==> src/rtl/ule4_share_arb.sv <==
// Round-robin arbiter that shares one 4-bit unsigned A<=B comparator among N requesters.
// Latency: ACK two cycles after the grant edge, one result per 3 cycles; requesters hold REQ until ACK.

module ule4 (
   input  logic [3:0] i0,
   input  logic [3:0] i1,
   output logic       o
);
   logic [4:0] sum;

   // i1 - i0 with carry-in 1; the carry-out is set exactly when i1 >= i0
   assign sum = {1'b0, i1} + {1'b0, ~i0} + 5'd1;
   assign o   = sum[4];
endmodule

module ule4_share_arb #(
   parameter int N = 4
) (
   input  logic           CLK,
   input  logic           RESETN,
   input  logic [N-1:0]   REQ,
   input  logic [4*N-1:0] A,
   input  logic [4*N-1:0] B,
   output logic [N-1:0]   GNT,
   output logic [N-1:0]   ACK,
   output logic           O,
   output logic           BUSY
);
   localparam int PW = (N > 1) ? $clog2(N) : 1;

   typedef enum logic [1:0] {
      IDLE = 2'd0,
      CMP  = 2'd1,
      RESP = 2'd2
   } state_t;

   state_t        state_q;
   state_t        state_d;
   logic [PW-1:0] ptr;
   logic [PW-1:0] sel;
   logic [PW-1:0] win_idx;
   logic          win_hit;
   logic [3:0]    a_q;
   logic [3:0]    b_q;
   logic          res_q;
   logic          cmp_o;
   logic [N-1:0]  sel_oh;

   ule4 u_ule4 (
      .i0 (a_q),
      .i1 (b_q),
      .o  (cmp_o)
   );

   // first set REQ bit at or above ptr, wrapping round
   always_comb begin
      win_idx = '0;
      win_hit = 1'b0;
      for (int k = 0; k < N; k++) begin
         if (!win_hit && REQ[(int'(ptr) + k) % N]) begin
            win_hit = 1'b1;
            win_idx = PW'((int'(ptr) + k) % N);
         end
      end
   end

   always_ff @(posedge CLK or negedge RESETN) begin
      if (!RESETN) begin
         state_q <= IDLE;
      end else begin
         state_q <= state_d;
      end
   end

   always_comb begin
      state_d = state_q;
      case (state_q)
         IDLE:    if (win_hit) state_d = CMP;
         CMP:     state_d = RESP;
         RESP:    state_d = IDLE;
         default: state_d = IDLE;
      endcase
   end

   always_ff @(posedge CLK or negedge RESETN) begin
      if (!RESETN) begin
         ptr   <= '0;
         sel   <= '0;
         a_q   <= '0;
         b_q   <= '0;
         res_q <= 1'b0;
      end else begin
         case (state_q)
            IDLE: begin
               if (win_hit) begin
                  sel <= win_idx;
                  a_q <= A[4*int'(win_idx) +: 4];
                  b_q <= B[4*int'(win_idx) +: 4];
               end
            end
            CMP:  res_q <= cmp_o;
            RESP: ptr <= (int'(sel) == N-1) ? '0 : sel + PW'(1);
            default: ;
         endcase
      end
   end

   assign sel_oh = {{(N-1){1'b0}}, 1'b1} << sel;
   assign GNT    = (state_q == CMP || state_q == RESP) ? sel_oh : '0;
   assign ACK    = (state_q == RESP) ? sel_oh : '0;
   assign O      = res_q;
   assign BUSY   = (state_q != IDLE);
endmodule

==> config.mk <==
export PLATFORM = ihp-sg13g2
export DESIGN_NAME = ule4_share_arb
export DESIGN_NICKNAME = d
export VERILOG_FILES = /design/src/rtl/ule4_share_arb.sv
export SDC_FILE = /design/constraint.sdc
export NUM_CORES = 1
export LEC_CHECK = 0
export ABC_AREA = 0
export BUFFER_PORTS_ARGS = -buffer_cell sg13g2_buf_4
export CORE_MARGIN = 20
export CORE_UTILIZATION = 50
export CTS_CLUSTER_SIZE = 4
export DETAILED_ROUTE_END_ITERATION = 8
export PLACE_DENSITY = 0.87
export SKIP_CTS_REPAIR_TIMING = 1
export SYNTH_ARGS = -nofsm -noshare
export SYNTH_HDL_FRONTEND = slang
export SYNTH_SLANG_ARGS = --single-unit
==> constraint.sdc <==
create_clock -name CLK -period 1.29 [get_ports CLK]
set_clock_uncertainty 0.1 [all_clocks]
set_input_delay 0.129 -clock CLK [delete_from_list [all_inputs] [get_ports CLK]]
set_output_delay 0.129 -clock CLK [all_outputs]
set_load 0.03 [all_outputs]
==> results.md, run 1 <==
Critical path:
- The delay contributed by the slowest stage of the critical path is roughly 0.23 ns.
- STA classifies the critical path startpoint as a register.
- The cell that appears most often on the critical path is sg13g2_buf_1.
- The slowest stage of the critical path is the sg13g2_a221oi_1 cell.
- Traced cell by cell, the critical path runs through nand2_2 > a221oi_1 > buf_1 > buf_1 > o21ai_1 > a21oi_1 > or4_1.
- The category of the worst setup path capture point is a register.
- The number of buffers and inverters on the critical path is 2.
- On the critical path the largest part of the delay comes from compound AO/OA/AOI/OAI gates.
- The worst endpoint data arrival time is approximately 1.3 ns.
- By startpoint and endpoint, the worst setup path is classified as register to register.
- Data on the critical path is required at its endpoint by 1.26 ns.
- The critical-path maximum fanout is 5.

Synthesis:
- The mapped netlist covers between 0.002 and 0.0025 mm2.
- sg13g2_nand4_1 is the most common cell in the netlist.
- After synthesis the netlist holds a flip-flop and latch count of 15.
- By area the synthesized netlist is led by sg13g2_dfrbpq_1 31%, sg13g2_nand4_1 8.4%, sg13g2_nand2b_1 6.2%.
- The commonest cells after synthesis are 18 x sg13g2_nand4_1, 16 x sg13g2_nand2_1, 16 x sg13g2_nand2b_1, 16 x sg13g2_nand3_1, 15 x sg13g2_dfrbpq_1.
- The number of nets in the synthesized netlist is 210.
- The share of the synthesized area in the top cell type is 31.42%.
- For this run, the number of Yosys warnings is 1.
- The share of the Yosys chip area taken by registers is between 30% and 40%.
- The cell count after synthesis is 172.
- The largest area contributor in the synthesized netlist is sg13g2_dfrbpq_1.
- Dividing the synthesized area by the synthesized cell count gives about 14 um2.
- The number of unique standard cell types used by synthesis is 31.
- The most used flip-flop cell after synthesis is sg13g2_dfrbpq_1.

Placement:
- The final HPWL from detailed placement is 5113 um.
- During placement, the flow inserted port buffers numbering 47.
- The standard cell area after detailed placement is 0.003030 mm2.
- Routability-driven placement finished with a final weighted congestion of 0.5532.
- The setup slack at placement is -0.003579 ns.

Timing:
- For the final routed database, the setup TNS stands at -0.02397 ns.
- The minimum clock period after layout is around 1.3 ns.
- The max-fanout violation count is 0.
- The worst setup slack after layout is -0.01667 ns.
- The number of max-slew violations in the final report was 0.
- The number of setup violations in the final report is 2.
- Measured against its own limit, the worst slew margin works out to 90.31%.
- For the pin with the worst max-slew slack, the measured transition is 0.2429 ns.
- For this run, the top clock speed supported by timing is 765.3 MHz.
- The share of the clock period used by the worst path after layout is 101.3%.
- The number of endpoints with negative hold slack in the final report is 0.

Clock network:
- For the worst-skew pair, the clock arrives at the later sink with an insertion delay of 0.18 ns.
- The clock transition time at the flip-flop clock pins of the worst setup and hold paths is 0.05 ns.
- CTS placed an instance of sg13g2_buf_2 at the clock tree root.
- The CTS tree is done.
- The clock tree synthesis step divided the H-tree into 2 levels.
- The number of buffers created by CTS is 5.
- Clock tree synthesis found a total of 15 sinks.
- The longest clock path from root to sink contains 2 buffers.

Floorplan:
- The flow inserted 0 tap cells.
- The boundary pin count is 48.
- The die is 108.4 um tall.
- The initial cell density of the core is 53.40%.
- After floorplanning, the core was sized to cover approximately 0.0044 mm2.
- After floorplanning, the core was divided into 17 placement rows.
- The die is approximately 110 um wide.
- The floorplan step defined a die boundary enclosing approximately 0.012 mm2.

Routing:
- The top routing layer in use is Metal4.
- After detailed routing, the average wire length per cell comes to 26.24 um.
- The wire length after detailed routing is between 6000 and 7000 um.
- After detailed routing, the Metal3 layer carries approximately 2400 um of wire.
- In the final routing, the length of wire on Metal2 measures about 3300 um.
- Before antenna repair, the detailed router went through 4 iterations.
- Using the TritonRoute via totals, the vias-per-cell ratio works out to approximately 6.7.
- After detailed routing, the number of remaining DRC violations is 0.
- The count of nets left with antenna violations after detail routing is 0.
- The total vias in the final route is between 1.5k and 2k.
- The violation count after the first detailed-route iteration is ~110.
- The Metal4 routed wirelength is 542 um.

Final layout:
- The area growth from synthesis to layout is 34.45%.
- The final layout contains 279 nets.
- The layout filler cell count is 227.
- The area of all placed cells without fillers is between 0.003 and 0.004 mm2.
- Of the cells placed in the final design, the portion with a size suffix greater than 1 is 28.75%.
- The post-layout utilization of the core is a little under three quarters.
- The final antenna diode count is 0.

Outcome:
- The run finished, with violations left.
- The checks that failed: setup timing.

Power:
- Summed over all cells, the static leakage comes to 98.54 nW.
- The power density of the placed cells is 851.5 mW/mm2.
- Power comes to 2.677 mW.
- IR analysis of the VDD net gives a maximum drop of 12.14 mV.

Run:
- The max-capacitance violation count is 0.

Hold path:
- The worst hold-check path type is primary input to async pin.

Global routing:
- Entering global routing, the biggest net connects 9 pins.
- The remaining global-route overflow is 0.
- The combined global-route utilization of all metal layers is under 10%.
- The initial antenna violation count is 0.
- The first-pass GRT wire length is 9648 um.
- The via count of the first global-routing pass is approximately 1.5k.
area by class of cell:
type / count / area, um2 / area share, %
clock buffer: 5 / 45.36 / 1.443
clock inverter: 1 / 5.443 / 0.1731
inverter: 4 / 23.59 / 0.7501
multi-input combinational: 142 / 1430 / 45.47
sequential: 15 / 738.5 / 23.49
timing repair buffer: 73 / 901.8 / 28.68
path summary, 6_finish.rpt:
kind	slack (ns)	cells after the start	to	from
worst max-delay path	-0.02	7	b_q[1]	ptr[1]
worst min-delay path	0.06	1	state_q[1]	RESETN
worst max register to register	-0.02	7	b_q[1]	ptr[1]
worst min register to register	0.23	2	O	O
max in group asynchronous	0.72	2	ptr[0]	RESETN
min in group CLK	0.07	3	a_q[2]	A[2]
routing by layer:
layer   GRT usage, %  vias to the layer above
Metal1             -                      779
Metal2         20.43                      727
Metal3         9.748                       92
Metal4        0.6472                        0
Metal5             0                        -
cells in the final DEF (no fill, tap or decap), types with 2 or more instances in the layout:
master,instances
sg13g2_dfrbpq_1,13
sg13g2_a21oi_1,7
sg13g2_nor3_1,8
sg13g2_buf_4,48
sg13g2_or2_2,2
sg13g2_nand2b_1,16
sg13g2_nand3_1,16
sg13g2_buf_2,9
sg13g2_inv_1,4
sg13g2_and4_1,5
sg13g2_or4_1,3
sg13g2_and2_1,4
sg13g2_buf_1,20
sg13g2_dfrbpq_2,2
sg13g2_nand2_2,3
sg13g2_a221oi_1,5
sg13g2_nand4_1,18
sg13g2_a21o_1,8
sg13g2_nor2_1,7
sg13g2_o21ai_1,8
sg13g2_nand3b_1,2
sg13g2_nand2_1,16
sg13g2_nor2b_1,6
metrics by stage:
stage,hold slack (ns),cells
floorplan,0.1260,172
global placement,0.2176,228
detailed placement,0.2179,228
CTS,0.05665,234
global route,0.04034,240
finish,0.06289,240
state kept, by name (all words and copies together), names as in the netlist:
signal / flops
b_q: 4
a_q: 4
state_q: 2
O: 1
sel: 2
ptr: 2
logic make-up after synthesis:
family,synth area share [%]
compound gates,13.73
xor+xnor,0.6206
buf+inv,7.991
flops,31.42
mux,0.7758
simple gates,45.46
worst reg2reg max path, stage by stage, from the launching register on:
cell and delay [ns]:
sg13g2_dfrbpq_2 0.21, sg13g2_nand2_2 0.09, sg13g2_a221oi_1 0.23, sg13g2_buf_1 0.13, sg13g2_buf_1 0.10, sg13g2_o21ai_1 0.12
sg13g2_a21oi_1 0.11, sg13g2_or4_1 0.11
power breakdown:
group	switching [mW]	internal (mW)
logic	0.760	0.648
clock network	0.104	0.0789
registers	0.126	0.961
Power figures use the tool's default switching activity.
==> run 2, diff against run 1 <==
--- a/config.mk
+++ b/config.mk
@@ -12,6 +12,7 @@
 export CTS_CLUSTER_SIZE = 4
 export DETAILED_ROUTE_END_ITERATION = 8
 export PLACE_DENSITY = 0.87
+export RECOVER_POWER = 25
 export SKIP_CTS_REPAIR_TIMING = 1
 export SYNTH_ARGS = -nofsm -noshare
 export SYNTH_HDL_FRONTEND = slang
==> results.md, run 2 (synthesized netlist as in run 1, its figures left out) <==
Critical path:
- The critical path startpoint is ptr[1].
- The critical-path maximum fanout was 5 (unchanged).
- The critical path is of the register to register type.
- The data required time of the worst path is 1.26 ns (about the same).
- The worst endpoint data arrival time is 1.27 ns (about the same).
- The startpoint type of the worst setup path is a register.
- The category of the worst setup path capture point is a register.
- The source of the worst register-to-register timing path is ptr[1].

Global routing:
- The via count of the first global-routing pass is 1494 (unchanged).
- The combined global-route utilization of all metal layers came to 7.322% (unchanged).
- The first-pass GRT wire length is 9648 um (unchanged).
- The remaining global-route overflow is 0 (unchanged).
- The initial antenna violation count came to 0 (unchanged).
- The pin count of the biggest net entering global routing is 9 (unchanged).

Clock network:
- The source-to-sink clock delay at the later pin of the worst-skew pair is 0.18 ns (about the same).
- The H-tree depth is 2 (unchanged).
- The number of buffers created by CTS was 5 (unchanged).
- The tree is rooted in a sg13g2_buf_2.
- The clock transition time at the flip-flop clock pins of the worst setup and hold paths was 0.05 ns (about the same).
- The CTS tree is done.
- The buffer levels on the longest clock path is 2 (unchanged).
- The number of clock sinks is 15 (unchanged).

Hold path:
- The min-delay analysis places its worst path in the category primary input to register.
- The worst hold path begins at A[2].

Final layout:
- From synthesis to final layout, the design area changed by 34.14%.
- The layout filler cell count was 228 (+0.44%).
- The library cell used most frequently in the layout, excluding fill and tap cells, is sg13g2_buf_4.
- The largest registers in the layout are a_q (4), b_q (4).
- The fraction of layout instances using a drive strength above 1 is 28.33% (-0.42 points).
- The final antenna diode count is 0 (unchanged).
- In the layout the commonest cells are 47 x sg13g2_buf_4, 21 x sg13g2_buf_1, 18 x sg13g2_nand4_1.
- The net count reported at finish is 279 (unchanged).

Routing:
- The number of iterations in the first detailed-routing pass is 4 (unchanged).
- The total vias in the final route was 1604 (+0.38%).
- The DRC violation count after routing was 0 (unchanged).
- The violation count after the first detailed-route iteration came to 105 (-1.9%).
- The wire length after detailed routing is 6335 um (+0.60%).
- The final routed wire length divided by cell count is 26.40 um (+0.60%).
- The post-detailed-route via-to-cell ratio is 6.683 (+0.38%).
- The count of nets left with antenna violations after detail routing is 0 (unchanged).

Timing:
- The maximum clock rate is 764.9 MHz (about the same).
- The number of endpoints with negative hold slack in the final report is 0 (unchanged).
- The setup total negative slack came to -0.02864 ns (-0.004671 ns).
- The number of max-slew violations in the final report is 0 (unchanged).
- The number of setup violations in the final report is 2 (unchanged).
- The final hold slack is 0.06675 ns (+0.003858 ns).
- The slew at the pin closest to its max-slew limit is 0.2390 ns (-0.003911 ns).
- The worst setup slack after layout came to -0.01732 ns (-0.0006488 ns).
- The share of the clock period used by the worst path after layout is 101.3% (about the same).
- The relative slew slack is 90.47% (+0.16 points).
- The minimum clock period after layout is 1.307 ns (+0.0006488 ns).
- The max-fanout violation count is 0 (unchanged).

Power:
- The maximum resistive drop on vdd is 12.13 mV (about the same).
- The total power draw came to 2.680 mW (+0.10%).
- The leakage power is 98.71 nW (+0.17%).
- The power density of the placed cells is 854.4 mW/mm2 (+0.34%).

Placement:
- The port buffer count was 47 (unchanged).
- The placer's final routability congestion estimate is 0.5532 (unchanged).
- The final HPWL from detailed placement is 5113 um (unchanged).

Floorplan:
- The die outline area is 0.01175 mm2 (unchanged).
- The initial cell density of the core is 53.40% (unchanged).
- The placement row count is 17 (unchanged).
- The die extent in x is 108.4 um (unchanged).
- The boundary pin count came to 48 (unchanged).
- The inserted tap cell count came to 0 (unchanged).
- The die height is 108.4 um (unchanged).
- The total core area is 0.004380 mm2 (unchanged).

Outcome:
- The final reports fail on setup timing.
- The flow ran to the end, but the final reports show violations.

Run:
- The max-capacitance violation count is 0 (unchanged).
-- run 2: changes by cell type in the layout (fill, tap and decap cells not counted) --
cell / change
sg13g2_buf_4: -1
sg13g2_buf_1: +1
-- run 2: layer usage --
metal	track usage, %	wire length [um]	share of wire (%)	vias to the layer above
Metal3	9.748	2471	39	81
Metal1	-	-	-	778
Metal2	20.43	3419	54	745
Metal5	0	0	0	-
Metal4	0.6472	445	7.0	0
-- run 2: worst max-delay path, stage by stage, from the launching register on --
cell and delay [ns]:
sg13g2_dfrbpq_2 0.21, sg13g2_nand2_2 0.09, sg13g2_a221oi_1 0.22, sg13g2_buf_1 0.13, sg13g2_buf_1 0.10, sg13g2_o21ai_1 0.12
sg13g2_a21oi_1 0.11, sg13g2_or4_1 0.11
-- run 2: report_power, final --
| part | switching [mW] | internal, mW |
|---|---|---|
| sequential | 0.125 | 0.961 |
| clock | 0.104 | 0.0789 |
| combinational | 0.764 | 0.647 |
| total | 0.994 | 1.69 |
-- run 2: final cells by class --
class                      count  area [um2]  share of cell area (%)
timing repair buffer          73       894.5                   28.51
multi-input combinational    142        1430                   45.58
sequential                    15       738.5                   23.54
inverter                       4       23.59                  0.7519
clock buffer                   5       45.36                   1.446
clock inverter                 1       5.443                  0.1735
-- run 2: worst paths after layout --
| check | to | slack [ns] | depth (start not counted) |
|---|---|---|---|
| max | b_q[1] | -0.02 | 7 |
| min | a_q[2] | 0.07 | 3 |
| min in group asynchronous | state_q[1] | 0.19 | 1 |
| max in group asynchronous | ptr[0] | 0.61 | 2 |
| min reg2reg | O | 0.23 | 2 |
| max reg2reg | b_q[1] | -0.02 | 7 |
-- run 2: per-stage QoR --
| step | utilization (%) | cell area (um2) | setup WS (ns) | std cells |
|---|---|---|---|---|
| floorplan | - | 2339 | 0.05961 | 172 |
| global placement | 69.18 | 3030 | 0.07104 | 228 |
| detailed placement | 69.18 | 3030 | -0.003579 | 228 |
| CTS | 70.34 | 3081 | -0.02451 | 234 |
| global route | 71.62 | 3137 | -0.04627 | 240 |
| finish | 71.62 | 3137 | -0.01732 | 240 |
==> run 3, diff against run 2 <==
--- a/config.mk
+++ b/config.mk
@@ -13,6 +13,7 @@
 export DETAILED_ROUTE_END_ITERATION = 8
 export PLACE_DENSITY = 0.87
 export RECOVER_POWER = 25
+export REMOVE_ABC_BUFFERS = 1
 export SKIP_CTS_REPAIR_TIMING = 1
 export SYNTH_ARGS = -nofsm -noshare
 export SYNTH_HDL_FRONTEND = slang
==> results.md, run 3 (synthesized netlist as in run 1, its figures left out) <==
Final layout:
- The area growth from synthesis to layout is 35.61%.
- The fraction of layout instances using a drive strength above 1 is 29.22% (+0.88 points).
- The most common library cell in the layout ignoring fill and taps is sg13g2_buf_4.
- The layout filler cell count is 203 (-11%).
- The net count reported at finish is 282 (+1.1%).
- The final antenna diode count is 0 (unchanged).
- The top cell types in the final layout, fill and taps aside, are 48 x sg13g2_buf_4, 22 x sg13g2_buf_1, 18 x sg13g2_nand4_1.
- In the final layout, the registers with the most flip-flops are a_q (4), b_q (4).

Routing:
- The post-detailed-route via-to-cell ratio came to 6.630 (-0.80%).
- The total vias in the final route is 1611 (+0.44%).
- The final routed wire length divided by cell count was 24.92 um (-5.6%).
- The wire length after detailed routing was 6055 um (-4.4%).
- The number of iterations in the first detailed-routing pass was 4 (unchanged).
- The DRC violation count after routing is 0 (unchanged).
- The violation count after the first detailed-route iteration was 165 (+57%).
- The count of nets left with antenna violations after detail routing is 0 (unchanged).

Floorplan:
- The die outline area was 0.01175 mm2 (unchanged).
- The inserted tap cell count is 0 (unchanged).
- The boundary pin count is 48 (unchanged).
- The total core area is 0.004380 mm2 (unchanged).
- The die extent in x came to 108.4 um (unchanged).
- The initial cell density of the core came to 53.40% (unchanged).
- The die height was 108.4 um (unchanged).
- The placement row count came to 17 (unchanged).

Power:
- The leakage power was 101.8 nW (+3.1%).
- The switching share of power came to 36.63% (-0.45 points).
- The part of the power in combinational logic is 52.5% (-0.2 points).
- The internal power contribution is 1.698 mW (+0.69%).
- The sequential share of power is 40.5% (about the same).
- The total power draw was 2.679 mW (about the same).
- The power density of the placed cells is 844.8 mW/mm2 (-1.1%).
- The share of power burned in the clock network is 7.0% (+0.2 points).
- The maximum resistive drop on vdd is 10.11 mV (-17%).
- The switching component of the power came to 0.9814 mW (-1.3%).

Placement:
- The final HPWL from detailed placement was 4946 um (-3.3%).
- The placer's final routability congestion estimate is 0.5489 (-0.78%).
- The port buffer count is 47 (unchanged).

Critical path:
- The worst setup path is launched from a register.
- The worst reg2reg path depth is 6 (-1).
- The critical-path maximum fanout is 7 (+2).
- The worst endpoint data arrival time is 1.22 ns (-0.05 ns).
- The category of the worst setup path capture point is a register.
- The critical path in this run is classified as register to register.
- The data required time of the worst path came to 1.26 ns (about the same).

Clock network:
- The CTS tree is done.
- The number of clock sinks is 15 (unchanged).
- The source-to-sink clock delay at the later pin of the worst-skew pair is 0.19 ns (about the same).
- The number of buffers created by CTS came to 5 (unchanged).
- The H-tree depth is 2 (unchanged).
- The buffer levels on the longest clock path was 2 (unchanged).
- The clock transition time at the flip-flop clock pins of the worst setup and hold paths is 0.06 ns (about the same).
- In this run the clock root is driven by a sg13g2_buf_2.

Timing:
- The max-fanout violation count came to 0 (unchanged).
- The setup total negative slack is 0 ns (+0.02864 ns).
- The number of max-slew violations in the final report is 0 (unchanged).
- Setup repair after global routing could not meet its margin everywhere.
- The maximum clock rate was 798.9 MHz (+4.4%).
- The final hold slack was 0.07040 ns (+0.003649 ns).
- The number of endpoints with negative hold slack in the final report came to 0 (unchanged).
- The share of the clock period used by the worst path after layout is 97.03% (-4.3 points).
- The minimum clock period after layout is 1.252 ns (-0.05567 ns).
- The number of setup violations in the final report was 0 (-2).
- The relative slew slack came to 91.28% (+0.81 points).
- The slew at the pin closest to its max-slew limit was 0.2187 ns (-0.02026 ns).

Global routing:
- The initial antenna violation count is 0 (unchanged).
- The first-pass GRT wire length is 9662 um (+0.15%).
- The pin count of the biggest net entering global routing is 9 (unchanged).
- The remaining global-route overflow is 0 (unchanged).
- The combined global-route utilization of all metal layers was 7.244% (-0.078 points).
- The via count of the first global-routing pass is 1502 (+0.54%).

Hold path:
- The worst hold-check path type is primary input to register.
- The hold path depth came to 3 (unchanged).

Outcome:
- The flow ran to the end, and the final reports show no timing, DRC or antenna violations.

Run:
- The max-capacitance violation count is 0 (unchanged).
[run 3: metrics by stage]
| step | setup WS, ns | cell area [um2] | cells | util [%] |
|---|---|---|---|---|
| 2_1_floorplan | -0.008091 | 2175 | 161 | - |
| 6_report | 0.03834 | 3172 | 243 | 72.41 |
| 4_1_cts | -0.03934 | 3070 | 233 | 70.09 |
| 3_5_place_dp | -0.01842 | 3019 | 227 | 68.93 |
| 3_3_place_gp | 0.01571 | 3019 | 227 | 68.93 |
| 5_1_grt | -0.05539 | 3172 | 243 | 72.41 |
[run 3: worst paths after layout]
| path | startpoint | end | slack [ns] |
|---|---|---|---|
| min reg2reg | a_q[0] | a_q[0] | 0.23 |
| max in group asynchronous | RESETN | O | 0.62 |
| max reg2reg | state_q[0] | b_q[3] | 0.04 |
| min | A[2] | a_q[2] | 0.07 |
| max | state_q[0] | b_q[3] | 0.04 |
| min in group asynchronous | RESETN | a_q[1] | 0.18 |
[run 3: layout make-up]
class | count | area [um2] | area share, %
Timing Repair Buffer | 76 | 925.3 | 29.18
Clock inverter | 1 | 5.443 | 0.1716
Clock buffer | 5 | 45.36 | 1.430
Inverter | 4 | 25.40 | 0.8009
Multi-Input combinational cell | 142 | 1432 | 45.14
Sequential cell | 15 | 738.5 | 23.28
[run 3: metal layers]
metal	share of wire (%)	GRT usage (%)	wire, um
Metal2	53	20.63	3220
Metal4	8.0	0.3236	484
Metal5	0	0	0
Metal3	39	9.568	2350
[run 3: power by group through the flow]
stage / registers, mW / logic (mW) / clock network, mW
4_1_cts: 1.08 / 1.31 / 0.190
2_1_floorplan: 1.06 / 0.805 / 0
3_5_place_dp: 1.09 / 1.30 / 0
3_3_place_gp: 1.07 / 1.26 / 0
6_report: 1.08 / 1.41 / 0.188
5_1_grt: 1.11 / 1.54 / 0.208
[run 3: worst max-delay path: stages (launching register included)]
cell	delay, ns
sg13g2_dfrbpq_1	0.21
sg13g2_or2_1	0.14
sg13g2_or2_1	0.14
sg13g2_buf_1	0.11
sg13g2_buf_1	0.13
sg13g2_and2_1	0.10
sg13g2_or4_1	0.21
